[config.mk]
export PLATFORM = asap7
export DESIGN_NAME = fp_align_normalizer
export DESIGN_NICKNAME = d
export VERILOG_FILES = /design/src/rtl/fp_alu_pkg.sv /design/src/rtl/lzc_window.sv /design/src/rtl/fp_align_normalizer.sv
export SDC_FILE = /design/constraint.sdc
export NUM_CORES = 1
export LEC_CHECK = 0
export BUFFER_PORTS_ARGS = -buffer_cell BUFx2_ASAP7_75t_R
export CORE_MARGIN = 1.5
export CORE_UTILIZATION = 55
export CORNER = BC
export DETAILED_ROUTE_END_ITERATION = 16
export GPL_TIMING_DRIVEN = 0
export PLACE_DENSITY = 0.78
export SYNTH_ARGS = -nofsm -noshare
export SYNTH_HDL_FRONTEND = slang
export SYNTH_SLANG_ARGS = --single-unit
[constraint.sdc]
# times in ps, capacitances in fF
create_clock -name clk -period 760 [get_ports clk]
set_input_delay 114 -clock clk [delete_from_list [all_inputs] [get_ports clk]]
set_output_delay 114 -clock clk [all_outputs]
set_load 10 [all_outputs]
[src/rtl/fp_alu_pkg.sv]
// rtl/fp_alu_pkg.sv - shared mode constants and sequencer states for the FP ALU shifter
package fp_alu_pkg;

    localparam logic [1:0] MODE_ALIGN = 2'b00;
    localparam logic [1:0] MODE_NORM  = 2'b01;
    localparam logic [1:0] MODE_CARRY = 2'b10;
    localparam logic [1:0] MODE_RSVD  = 2'b11;

    typedef enum logic [1:0] {
        ST_IDLE = 2'd0,
        ST_RUN  = 2'd1,
        ST_DONE = 2'd2
    } state_t;

endpackage

[src/rtl/lzc_window.sv]
// rtl/lzc_window.sv - combinational leading-zero count over a Step-bit window
module lzc_window #(
    parameter int Step = 4,
    parameter int CW   = $clog2(Step + 1)
) (
    input  logic [Step-1:0] win_i,
    output logic [CW-1:0]   count_o
);

    logic found;

    // An all-zero window reports Step so the caller shifts a full step.
    always_comb begin
        count_o = CW'(Step);
        found   = 1'b0;
        for (int i = Step - 1; i >= 0; i--) begin
            if (!found && win_i[i]) begin
                count_o = CW'(Step - 1 - i);
                found   = 1'b1;
            end
        end
    end

endmodule

[src/rtl/fp_align_normalizer.sv]
// rtl/fp_align_normalizer.sv - multi-cycle align / normalise / carry-renormalise mantissa shifter
module fp_align_normalizer
    import fp_alu_pkg::*;
#(
    parameter int Mantissa_Size = 23,
    parameter int Exponent_Size = 8,
    parameter int Step          = 4
) (
    input  logic                     clk,
    input  logic                     rst,
    input  logic                     enable,
    input  logic                     load,
    input  logic [1:0]               mode,
    input  logic [Mantissa_Size:0]   mantissa,
    input  logic                     carry,
    input  logic [Exponent_Size-1:0] exponent,
    input  logic [Exponent_Size-1:0] no_of_shifts,
    output logic [Mantissa_Size:0]   shiftedMantissa,
    output logic [Exponent_Size-1:0] shiftedExponent,
    output logic                     guard,
    output logic                     round,
    output logic                     sticky,
    output logic                     busy,
    output logic                     done,
    output logic                     zero,
    output logic                     underflow,
    output logic                     overflow
);

    localparam int W     = Mantissa_Size + 1;
    localparam int E     = Exponent_Size;
    localparam int EXT_W = Mantissa_Size + 4;
    localparam int RW    = $clog2(EXT_W + 1);
    localparam int CW    = $clog2(Step + 1);

    state_t         state_q, state_d;
    logic [1:0]     mode_q, mode_d;
    logic [W-1:0]   mant_q, mant_d;
    logic [E-1:0]   exp_q, exp_d;
    logic           g_q, g_d, r_q, r_d, s_q, s_d;
    logic           carry_q, carry_d;
    logic [RW-1:0]  rem_q, rem_d;
    logic           zero_q, zero_d, unf_q, unf_d, ovf_q, ovf_d;

    logic [RW-1:0]    ka, n_clamp;
    logic [EXT_W-1:0] ext, sh, lost_mask;
    logic             lost;
    logic [CW-1:0]    lz;
    logic [31:0]      lz32, em1, kn;
    logic [W+1:0]     nw;
    logic [E-1:0]     exp_dec, exp_inc;

    // Align: the bits leaving the s position this step fold into sticky.
    assign ka        = (rem_q > RW'(Step)) ? RW'(Step) : rem_q;
    assign ext       = {mant_q, g_q, r_q, s_q};
    assign sh        = ext >> ka;
    assign lost_mask = (EXT_W'(1) << ka) - EXT_W'(1);
    assign lost      = |(ext & lost_mask);
    assign n_clamp   = (32'(no_of_shifts) > 32'(EXT_W)) ? RW'(EXT_W) : RW'(no_of_shifts);

    lzc_window #(.Step(Step), .CW(CW)) u_lzc (
        .win_i   (mant_q[W-1 -: Step]),
        .count_o (lz)
    );

    // Normalise never takes the exponent below 1.
    assign lz32    = 32'(lz);
    assign em1     = 32'(exp_q) - 32'd1;
    assign kn      = (lz32 < em1) ? lz32 : em1;
    assign nw      = {mant_q, g_q, r_q} << kn;
    assign exp_dec = exp_q - kn[E-1:0];
    assign exp_inc = (&exp_q) ? exp_q : exp_q + E'(1);

    always_comb begin
        state_d = state_q;
        mode_d  = mode_q;
        mant_d  = mant_q;
        exp_d   = exp_q;
        g_d     = g_q;
        r_d     = r_q;
        s_d     = s_q;
        carry_d = carry_q;
        rem_d   = rem_q;
        zero_d  = zero_q;
        unf_d   = unf_q;
        ovf_d   = ovf_q;
        if (load) begin
            state_d = ST_RUN;
            mode_d  = mode;
            mant_d  = mantissa;
            exp_d   = exponent;
            g_d     = 1'b0;
            r_d     = 1'b0;
            s_d     = 1'b0;
            carry_d = carry;
            rem_d   = (mode == MODE_ALIGN) ? n_clamp : '0;
            zero_d  = 1'b0;
            unf_d   = 1'b0;
            ovf_d   = 1'b0;
        end else if (state_q == ST_RUN) begin
            case (mode_q)
                MODE_ALIGN: begin
                    {mant_d, g_d, r_d} = sh[EXT_W-1:1];
                    s_d   = sh[0] | lost;
                    rem_d = rem_q - ka;
                    if (rem_q == ka) state_d = ST_DONE;
                end
                MODE_NORM: begin
                    if (exp_q == '0 || mant_q == '0) begin
                        zero_d  = (mant_q == '0);
                        unf_d   = (exp_q == '0);
                        state_d = ST_DONE;
                    end else begin
                        {mant_d, g_d, r_d} = nw;
                        exp_d = exp_dec;
                        if (nw[W+1] || exp_dec == E'(1)) begin
                            unf_d   = !nw[W+1];
                            state_d = ST_DONE;
                        end
                    end
                end
                MODE_CARRY: begin
                    mant_d  = {carry_q, mant_q[W-1:1]};
                    g_d     = mant_q[0];
                    exp_d   = exp_inc;
                    ovf_d   = &exp_inc;
                    state_d = ST_DONE;
                end
                default: state_d = ST_DONE;
            endcase
        end
    end

    always_ff @(posedge clk) begin
        if (rst) begin
            state_q <= ST_IDLE;
            mode_q  <= '0;
            mant_q  <= '0;
            exp_q   <= '0;
            g_q     <= 1'b0;
            r_q     <= 1'b0;
            s_q     <= 1'b0;
            carry_q <= 1'b0;
            rem_q   <= '0;
            zero_q  <= 1'b0;
            unf_q   <= 1'b0;
            ovf_q   <= 1'b0;
        end else if (enable) begin
            state_q <= state_d;
            mode_q  <= mode_d;
            mant_q  <= mant_d;
            exp_q   <= exp_d;
            g_q     <= g_d;
            r_q     <= r_d;
            s_q     <= s_d;
            carry_q <= carry_d;
            rem_q   <= rem_d;
            zero_q  <= zero_d;
            unf_q   <= unf_d;
            ovf_q   <= ovf_d;
        end
    end

    assign shiftedMantissa = mant_q;
    assign shiftedExponent = exp_q;
    assign guard           = g_q;
    assign round           = r_q;
    assign sticky          = s_q;
    assign busy            = (state_q == ST_RUN);
    assign done            = (state_q == ST_DONE);
    assign zero            = zero_q;
    assign underflow       = unf_q;
    assign overflow        = ovf_q;

endmodule

==> results of run 1 <==
[layer usage]
metal	GRT usage	wire (µm)	share of wire
M3	0.254	1220	0.46
M5	0.0283	101	0.038
M6	0	1	0.00038
M2	0.294	881	0.33
M7	0	0	0
M4	0.0422	450	0.17
[kinds of logic (layout without fill, tap and decap cells)]
| logic type | count (synthesis) | in the layout |
|---|---|---|
| simple gates | 233 | 233 |
| compound gates | 335 | 335 |
| flops | 48 | 48 |
| xor+xnor | 7 | 7 |
| buf+inv | 145 | 236 |
| fa+ha+maj | 1 | 1 |
[cells in the mapped netlist (3+ instances only)]
cell / instances
AND2x2: 33
AND3x1: 43
AND4x1: 13
AND5x1: 4
AO211x2: 7
AO21x1: 76
AO21x2: 3
AO221x1: 21
AO31x2: 3
AO32x1: 16
AOI211x1: 9
AOI21x1: 27
BUFx2: 61
BUFx3: 9
BUFx6f: 10
DFFHQNx1: 48
INVx1: 56
INVx2: 6
NAND2x1: 39
NOR2x1: 21
NOR3x1: 4
OA211x2: 63
OA21x2: 61
OA22x2: 4
OAI21x1: 26
OAI22x1: 10
OR2x2: 13
OR3x1: 43
OR4x1: 10
OR5x1: 5
XNOR2x2: 7
[final cells by class]
cell class                 instances  area share
clock buffer                       7     0.00854
inverter                          62      0.0293
timing repair buffer              84      0.0641
sequential                        48       0.146
tap                               90      0.0275
multi-input combinational        576       0.649
buffer                            83      0.0752
[placed cells by master (no fill, tap or decap), drive strengths merged, types with 3 or more instances in the layout]
master and count:
DFFHQN 48, AOI211 9, AOI21 27, OA211 63
OAI22 10, AND4 14, NAND2 40, AO21 79
XNOR2 7, AND5 4, OA21 61, OAI21 26
AO221 21, BUF 174, OR5 5, OR3 43
OR2 13, AND2 35, AO211 7, INV 62
AND3 43, NOR3 4, OA22 4, AO31 3
AO32 16, OR4 10, NOR2 21
[worst min-delay path by stage]
stage	cells after the start	to	slack [ps]	from
final	1	state_q[1]	43	state_q[1]
after global routing	1	state_q[1]	44	state_q[1]
after CTS	1	state_q[1]	43	state_q[1]
after detailed placement	1	state_q[1]	42	state_q[1]
after global placement	1	state_q[1]	40	state_q[1]
after floorplan	1	state_q[1]	39	state_q[1]
[registers in the layout, summed over array words and instances, names as in the netlist]
signal           flops
mode_q               2
state_q              2
shiftedExponent      8
overflow             1
carry_q              1
shiftedMantissa     24
round                1
sticky               1
rem_q                5
underflow            1
zero                 1
guard                1
[power by group]
group	leakage [nW]	switching (mW)	internal, mW	total, mW
sequential	7.84	0.00767	0.105	0.113
clock	0.652	0.0328	0.0264	0.0593
combinational	54.0	0.174	0.139	0.313
==> impl_metrics.env, run 1 <==
export IMPL_routed_wl_um=2650
export IMPL_register_area_um2=14.0
export IMPL_htreeDepth=2
export IMPL_crit_slowest_cell="DFFHQNx1"
export IMPL_cts_hold_buf=0
export IMPL_cp_start_kind="register"
export IMPL_endpoint_kind="register"
export IMPL_worst_path_largest_cell_delay_ps=56
export IMPL_synth_area_um2=86.0
export IMPL_initial_core_util=0.567
export IMPL_die_y_um=15.5
export IMPL_final_cell_area_um2=95.6
export IMPL_clock_sinks=48
export IMPL_rows=45
export IMPL_place_ws_ps=399
export IMPL_drive_gt1_frac=0.445
export IMPL_netlist_instances=769
export IMPL_cts_resized=0
export IMPL_hpwl_um=2060
export IMPL_worst_path_buf_inv=2
export IMPL_syn_nets=817
export IMPL_stdcell_count=950
export IMPL_ant_nets=0
export IMPL_gp_congestion=0.631
export IMPL_tightest_slew_ps=76.4
export IMPL_synthArstFlopShare=0
export IMPL_grt_max_degree=14
export IMPL_placeableCoreArea_um2=152
export IMPL_cp_max_fo=10
export IMPL_period_needed_ps=360
export IMPL_crit_type="register to register"
export IMPL_cts_buffers=5
export IMPL_cts_root_buf="BUFx4"
export IMPL_worstPathCellList="BUFx6f -> AND4x1 -> AO21x1 -> AND2x2 -> AO21x2 -> AND2x4 -> INVx2 -> FAx1 -> XNOR2x2 -> XNOR2x2 -> OA211x2 -> OAI21x1 -> OA211x2"
export IMPL_path_clk_slew_ps=22
export IMPL_synth_cell_types=44
export IMPL_fin_nets=908
export IMPL_p_leak_nw=62.5
export IMPL_synthFlopType="DFFHQNx1"
export IMPL_synth_comb_area_leader="compound AO/OA/AOI/OAI gates"
export IMPL_rr_endpoint="shiftedExponent[2]"
export IMPL_arrival_ps=402
export IMPL_final_core_util=0.630
export IMPL_maxCapViolations=0
export IMPL_rsz0062_at_grt="no"
export IMPL_peakVddDrop_v=0.00138
export IMPL_crit_cells=13
export IMPL_yosysTopAreaCell="DFFHQNx1"
export IMPL_setup_slack_ps=400
export IMPL_die_x_um=15.5
export IMPL_io_pins=87
export IMPL_fin_crit_sh=0.474
export IMPL_yosysWarnings=1
export IMPL_synth_compound_gate_area_share=0.455
export IMPL_r2r_cells=13
export IMPL_synthAdderAreaFrac=0.00237
export IMPL_die_area_um2=240
export IMPL_reg2reg_from="shiftedExponent[1]"
export IMPL_grt_overflow_total=0
export IMPL_dp_cells=943
export IMPL_power_density_mw_per_mm2=5080
export IMPL_yosys_register_bits=48
export IMPL_synth_area_leaders="DFFHQNx1 (16%), OA211x2 (8.5%), AO21x1 (7.7%)"
export IMPL_startpoint="shiftedExponent[1]"
export IMPL_fill_cells=883
export IMPL_cpLargestDelayFamily="compound AO/OA/AOI/OAI gates"
export IMPL_whs_ps=42.6
export IMPL_cts_buffer_depth=2
export IMPL_setup_violations_final=0
export IMPL_synthSimpleGateAreaFrac=0.251
export IMPL_clock_fmax_ghz=2.77
export IMPL_synth_top_area_frac=0.163
export IMPL_multi_input_area_um2=62.0
export IMPL_cts_setup_buffers=0
export IMPL_dr_pass1_iters=4
export IMPL_worstPathRequired_ps=801
export IMPL_slew_headroom=0.761
export IMPL_placement_io_buffers=84
export IMPL_wl_per_cell_um=2.79
export IMPL_finalPower_mw=0.485
export IMPL_syn_to_final_growth_pct=11.1
export IMPL_drc=0
export IMPL_clk_latency_ps=46
export IMPL_vias=8474
export IMPL_synth_xor_area_frac=0.0131
export IMPL_viasPerCell=8.92
export IMPL_tritoncts="built"
export IMPL_timing_hold_violations_final=0
export IMPL_fin_tns_setup_ps=0
export IMPL_outcome="complete, no violations"
export IMPL_rrSetupSlack_ps=400
export IMPL_avgSynthCellArea_um2=0.112
export IMPL_drt_initial_drc_count=205
export IMPL_ys_seq_area_frac=0.163
export IMPL_finalClockSkew_ps=3.96
export IMPL_hold_class="register to register"
export IMPL_dpl_cell_area_um2=94.7
export IMPL_grt_util_all_layers=0.128
export IMPL_worstSetupEndpoint="shiftedExponent[2]"
export IMPL_maxSlewViolCount=0
export IMPL_first_global_vias=7443
export IMPL_grt_first_pass_wirelength_um=3990
export IMPL_antenna_cells=0
Note: power is estimated with default switching activity, not from simulation.
==> run 2: changes to the inputs <==
clock period = 350 ps   (was 760 ps; I/O delays follow)
==> run 2 against run 1 <==
Clock power up 120%. Worst setup slack worse by 390 ps. Cell count up 0.42%. Critical path depth unchanged. Via count down 0.40%. Die area unchanged. Core utilization up 0.30 points. Clock skew down 0.20 ps. Wire length up 0.26%. Non-clock buffer count up 4. Combinational power up 120%. Sequential power up 120%. Largest cell class unchanged.
==> impl_metrics.env, run 2 (synthesis gave the netlist of run 1 again) <==
export IMPL_power_frac_clock=0.121
export IMPL_dr_pass1_iters=4
export IMPL_ant_nets=0
export IMPL_cp_max_fo=10
export IMPL_grt_util_all_layers=0.128
export IMPL_grt_overflow_total=0
export IMPL_path_clk_slew_ps=22
export IMPL_outcome="complete, no violations"
export IMPL_m2_length_um=889
export IMPL_peakVddDrop_v=0.00300
export IMPL_die_area_um2=240
export IMPL_hold_class="primary input to register"
export IMPL_arrival_ps=382
export IMPL_maxSlewViolCount=0
export IMPL_cts_buffer_depth=2
export IMPL_rows=45
export IMPL_finalClockSkew_ps=3.76
export IMPL_m4_length_um=437
export IMPL_grt_first_pass_wirelength_um=3990
export IMPL_syn_to_final_growth_pct=11.6
export IMPL_cp_start_kind="register"
export IMPL_cts_root_buf="BUFx4"
export IMPL_grt_max_degree=14
export IMPL_clk_latency_ps=46
export IMPL_dpl_cell_area_um2=94.7
export IMPL_htreeDepth=2
export IMPL_fin_crit_sh=0.975
export IMPL_die_y_um=15.5
export IMPL_drc=0
export IMPL_place_ws_ps=-10.6
export IMPL_io_pins=87
export IMPL_setup_slack_ps=8.64
export IMPL_r2r_cells=13
export IMPL_placement_io_buffers=84
export IMPL_antenna_cells=0
export IMPL_reg2reg_from="shiftedExponent[0]"
export IMPL_final_common_cell="BUFx2"
export IMPL_gp_congestion=0.631
export IMPL_p_int_mw=0.593
export IMPL_p_sw_frac=0.440
export IMPL_whs_ps=19.8
export IMPL_min_to="shiftedMantissa[8]"
export IMPL_cts_buffers=5
export IMPL_pwr_share_seq=0.231
export IMPL_clock_fmax_ghz=2.93
export IMPL_final_cell_area_um2=96.0
export IMPL_vias=8440
export IMPL_setup_violations_final=0
export IMPL_endpoint_kind="register"
export IMPL_hold_depth=3
export IMPL_viasPerCell=8.85
export IMPL_clock_sinks=48
export IMPL_min_from="mantissa[8]"
export IMPL_rr_endpoint="shiftedExponent[2]"
export IMPL_worstPathRequired_ps=391
export IMPL_drt_initial_drc_count=187
export IMPL_drive_gt1_frac=0.450
export IMPL_fin_nets=912
export IMPL_first_global_vias=7447
export IMPL_rrSetupSlack_ps=9
export IMPL_final_cell_mix="BUFx2 (146), AO21x1 (76), OA211x2 (63)"
export IMPL_wl_per_cell_um=2.79
export IMPL_die_x_um=15.5
export IMPL_tightest_slew_ps=77.4
export IMPL_p_sw_mw=0.467
export IMPL_wl_m3_um=1240
export IMPL_largest_register_ffs=24
export IMPL_timing_hold_violations_final=0
export IMPL_crit_type="register to register"
export IMPL_p_leak_nw=63.1
export IMPL_routed_wl_um=2660
export IMPL_combPwrFrac=0.647
export IMPL_placeableCoreArea_um2=152
export IMPL_slew_headroom=0.758
export IMPL_power_density_mw_per_mm2=11000
export IMPL_hpwl_um=2060
export IMPL_period_needed_ps=341
export IMPL_rsz0062_at_grt="no"
export IMPL_tritoncts="built"
export IMPL_initial_core_util=0.567
export IMPL_maxCapViolations=0
run 2: cell types whose count changed in the layout (fill, tap and decap cells not counted):
cell,delta
DFFHQNx2,+2
BUFx6f,+1
DFFHQNx1,-2
BUFx3,+3
INVx3,+1
INVx2,-1
run 2: metal layers:
| metal | part of all wire | global-route usage |
|---|---|---|
| M2 | 0.33 | 0.294 |
| M3 | 0.47 | 0.254 |
| M4 | 0.16 | 0.0422 |
| M5 | 0.035 | 0.0283 |
| M6 | 0 | 0 |
| M7 | 0 | 0 |
run 2: worst max-delay path by stage:
stage | from | end
3_5_place_dp | shiftedExponent[1] | shiftedExponent[2]
4_1_cts | shiftedExponent[0] | shiftedExponent[2]
5_1_grt | shiftedExponent[0] | shiftedExponent[2]
2_1_floorplan | shiftedExponent[1] | shiftedExponent[2]
6_report | shiftedExponent[0] | shiftedExponent[2]
3_3_place_gp | shiftedExponent[1] | shiftedExponent[2]
run 2: timing repair:
item                                    CTS  global route
endpoints found under the hold margin     0             0
hold buffers                              0             0
gates resized for setup                   2             1
endpoints found under the setup margin    2             2
pin swaps                                 1             1
setup buffers                             1             3
run 2: stage by stage:
stage                     total power, mW  setup TNS, ps  std cells  utilization
after floorplan                     0.828              0        769            -
after global placement              0.915          -12.3        943        0.625
after detailed placement            0.921          -18.7        943        0.625
after CTS                            1.05              0        951        0.631
after global routing                 1.08              0        954        0.633
final                                1.06              0        954        0.633
run 2: worst max-delay path, cell delays in order, from the launching register on:
cell	delay, ps
DFFHQNx2	51
BUFx4f	23
NAND2x1	15
OA211x2	28
AND2x2	16
AO21x2	23
AND2x4	22
INVx3	16
FAx1	29
XNOR2x2	29
XNOR2x2	24
OA211x2	23
OAI21x1	9
OA211x2	20
run 2: final cells by class:
type	count	area, µm²
multi-input cells	576	62.0
inverters	62	2.81
clock buffers	7	0.816
well taps	90	2.62
repair buffers	88	6.53
fillers	879	55.5
plain buffers	83	7.19
flip-flops and latches	48	14.0
run 2: power groups by stage:
stage               clock network [mW]  logic [mW]  registers (mW)
detailed placement                   0       0.668           0.253
global placement                     0       0.662           0.253
floorplan                            0       0.578           0.250
CTS                              0.129       0.672           0.245
finish                           0.129       0.686           0.245
global route                     0.134       0.702           0.246
==> run 3: changes to the inputs <==
GPL_TIMING_DRIVEN = unset   (was 0)
==> run 3 against run 2 <==
First-iteration DRC count grew 120%. Combinational power fell by 6.4%. Sequential share of layout area grew 0.73 points. Hold slack improved by 0.88 ps. Cell count down 5.3%. Total power is 4.1% lower. Maximum frequency barely moved. Wire length shrank 8.7%. Cell area is 4.7% lower. Worst setup slack about the same. Critical endpoint unchanged. Largest power group unchanged.
==> impl_metrics.env, run 3 (synthesis gave the netlist of run 1 again) <==
export IMPL_drive_gt1_frac=0.416
export IMPL_path_clk_slew_ps=22
export IMPL_maxSlewViolCount=0
export IMPL_reg2reg_from="shiftedExponent[1]"
export IMPL_io_pins=87
export IMPL_cts_buffers=5
export IMPL_fin_crit_sh=0.975
export IMPL_largest_register_ffs=24
export IMPL_cts_resized=0
export IMPL_die_x_um=15.5
export IMPL_final_cell_mix="BUFx2 (86), AO21x1 (76), OA211x2 (63)"
export IMPL_grt_overflow_total=0
export IMPL_min_from="mantissa[8]"
export IMPL_cts_root_buf="BUFx4"
export IMPL_grt_max_degree=51
export IMPL_stdcell_count=903
export IMPL_wl_per_cell_um=2.69
export IMPL_crit_cells=12
export IMPL_dp_cells=895
export IMPL_cts_setup_buffers=0
export IMPL_finalClockSkew_ps=3.33
export IMPL_timing_hold_violations_final=0
export IMPL_clock_sinks=48
export IMPL_wl_m3_um=1130
export IMPL_htreeDepth=2
export IMPL_arrival_ps=382
export IMPL_rrSetupSlack_ps=9
export IMPL_drc=0
export IMPL_first_global_vias=6978
export IMPL_p_leak_nw=58.3
export IMPL_rows=45
export IMPL_maxCapViolations=0
export IMPL_dr_pass1_iters=4
export IMPL_rsz0062_at_grt="no"
export IMPL_crit_slowest_cell="DFFHQNx2"
export IMPL_clk_latency_ps=47
export IMPL_slew_headroom=0.583
export IMPL_cp_max_fo=9
export IMPL_syn_to_final_growth_pct=6.36
export IMPL_cpMostUsedCell="OA211x2"
export IMPL_crit_type="register to register"
export IMPL_worst_path_buf_inv=1
export IMPL_cts_hold_buf=0
export IMPL_rr_endpoint="shiftedExponent[2]"
export IMPL_fin_nets=860
export IMPL_grt_util_all_layers=0.117
export IMPL_m2_length_um=778
export IMPL_startpoint="shiftedExponent[1]"
export IMPL_final_common_cell="BUFx2"
export IMPL_clock_fmax_ghz=2.93
export IMPL_drt_initial_drc_count=409
export IMPL_routed_wl_um=2430
export IMPL_placement_io_buffers=86
export IMPL_die_area_um2=240
export IMPL_worstPathRequired_ps=391
export IMPL_cp_start_kind="register"
export IMPL_viasPerCell=9.14
export IMPL_m4_length_um=434
export IMPL_r2r_cells=12
export IMPL_power_density_mw_per_mm2=11100
export IMPL_worst_path_largest_cell_delay_ps=59
export IMPL_initial_core_util=0.567
export IMPL_hpwl_um=1760
export IMPL_tritoncts="built"
export IMPL_fin_tns_setup_ps=0
export IMPL_endpoint_kind="register"
export IMPL_worstPathCellList="AO31x2 -> OA211x2 -> NAND2x1 -> AO211x2 -> AND2x4 -> INVx2 -> FAx1 -> XNOR2x2 -> XNOR2x2 -> OA211x2 -> OAI21x1 -> OA211x2"
export IMPL_cpLargestDelayFamily="compound AO/OA/AOI/OAI gates"
export IMPL_gp_congestion=0.598
export IMPL_die_y_um=15.5
export IMPL_outcome="complete, no violations"
export IMPL_vias=8251
export IMPL_hold_class="primary input to register"
export IMPL_whs_ps=20.7
export IMPL_placeableCoreArea_um2=152
export IMPL_setup_slack_ps=8.60
export IMPL_setup_violations_final=0
export IMPL_peakVddDrop_v=0.00310
export IMPL_grt_first_pass_wirelength_um=3710
export IMPL_tightest_slew_ps=133
export IMPL_worstSetupEndpoint="shiftedExponent[2]"
export IMPL_cts_buffer_depth=2
export IMPL_period_needed_ps=341
export IMPL_ant_nets=0
export IMPL_antenna_cells=0
export IMPL_place_ws_ps=2.80
==> run 3: changes by cell type in the layout (fill, tap and decap cells not counted), sizes merged <==
cell	change
INV	+3
BUF	-54
==> run 3: how the worst min path moves through the flow <==
stage,end,cells past startpoint
3_5_place_dp,state_q[1],1
6_report,shiftedMantissa[8],3
5_1_grt,shiftedMantissa[8],3
4_1_cts,shiftedMantissa[8],3
2_1_floorplan,state_q[1],1
3_3_place_gp,state_q[1],1
==> run 3: per-stage QoR <==
| step | power (mW) | area, µm² | utilization |
|---|---|---|---|
| final | 1.02 | 91.5 | 0.603 |
| after global routing | 1.04 | 91.5 | 0.603 |
| after CTS | 1.01 | 91.4 | 0.603 |
| after detailed placement | 0.896 | 90.7 | 0.598 |
| after global placement | 0.891 | 90.7 | 0.598 |
| after floorplan | 0.828 | 86.0 | - |
==> run 3: final cells by class <==
type	instances	area, µm²
clock buffers	5	0.510
fillers	825	60.1
inverters	62	2.80
flip-flops and latches	48	14.0
clock inverters	3	0.219
multi-input cells	576	62.0
repair buffers	119	9.27
well taps	90	2.62
==> run 3: worst min-delay path, delay by kind of cell <==
| kind | cells | cell delay (ps) |
|---|---|---|
| AO/OA/AOI/OAI | 2 | 16 |
| buffers and inverters | 1 | 11 |
==> run 3: power by group <==
part | switching (mW) | internal (mW)
clock network | 0.0773 | 0.0393
logic | 0.355 | 0.287
registers | 0.0290 | 0.229
total | 0.462 | 0.555
==> run 3: metal layers <==
layer  global-route usage  share of wire  up-vias
M2                  0.275           0.32     4262
M1                      -              -     2936
M6                      0              0        0
M3                  0.227           0.47      951
M5                 0.0229          0.033        0
M4                 0.0378           0.18      102
M7                      0              0        -
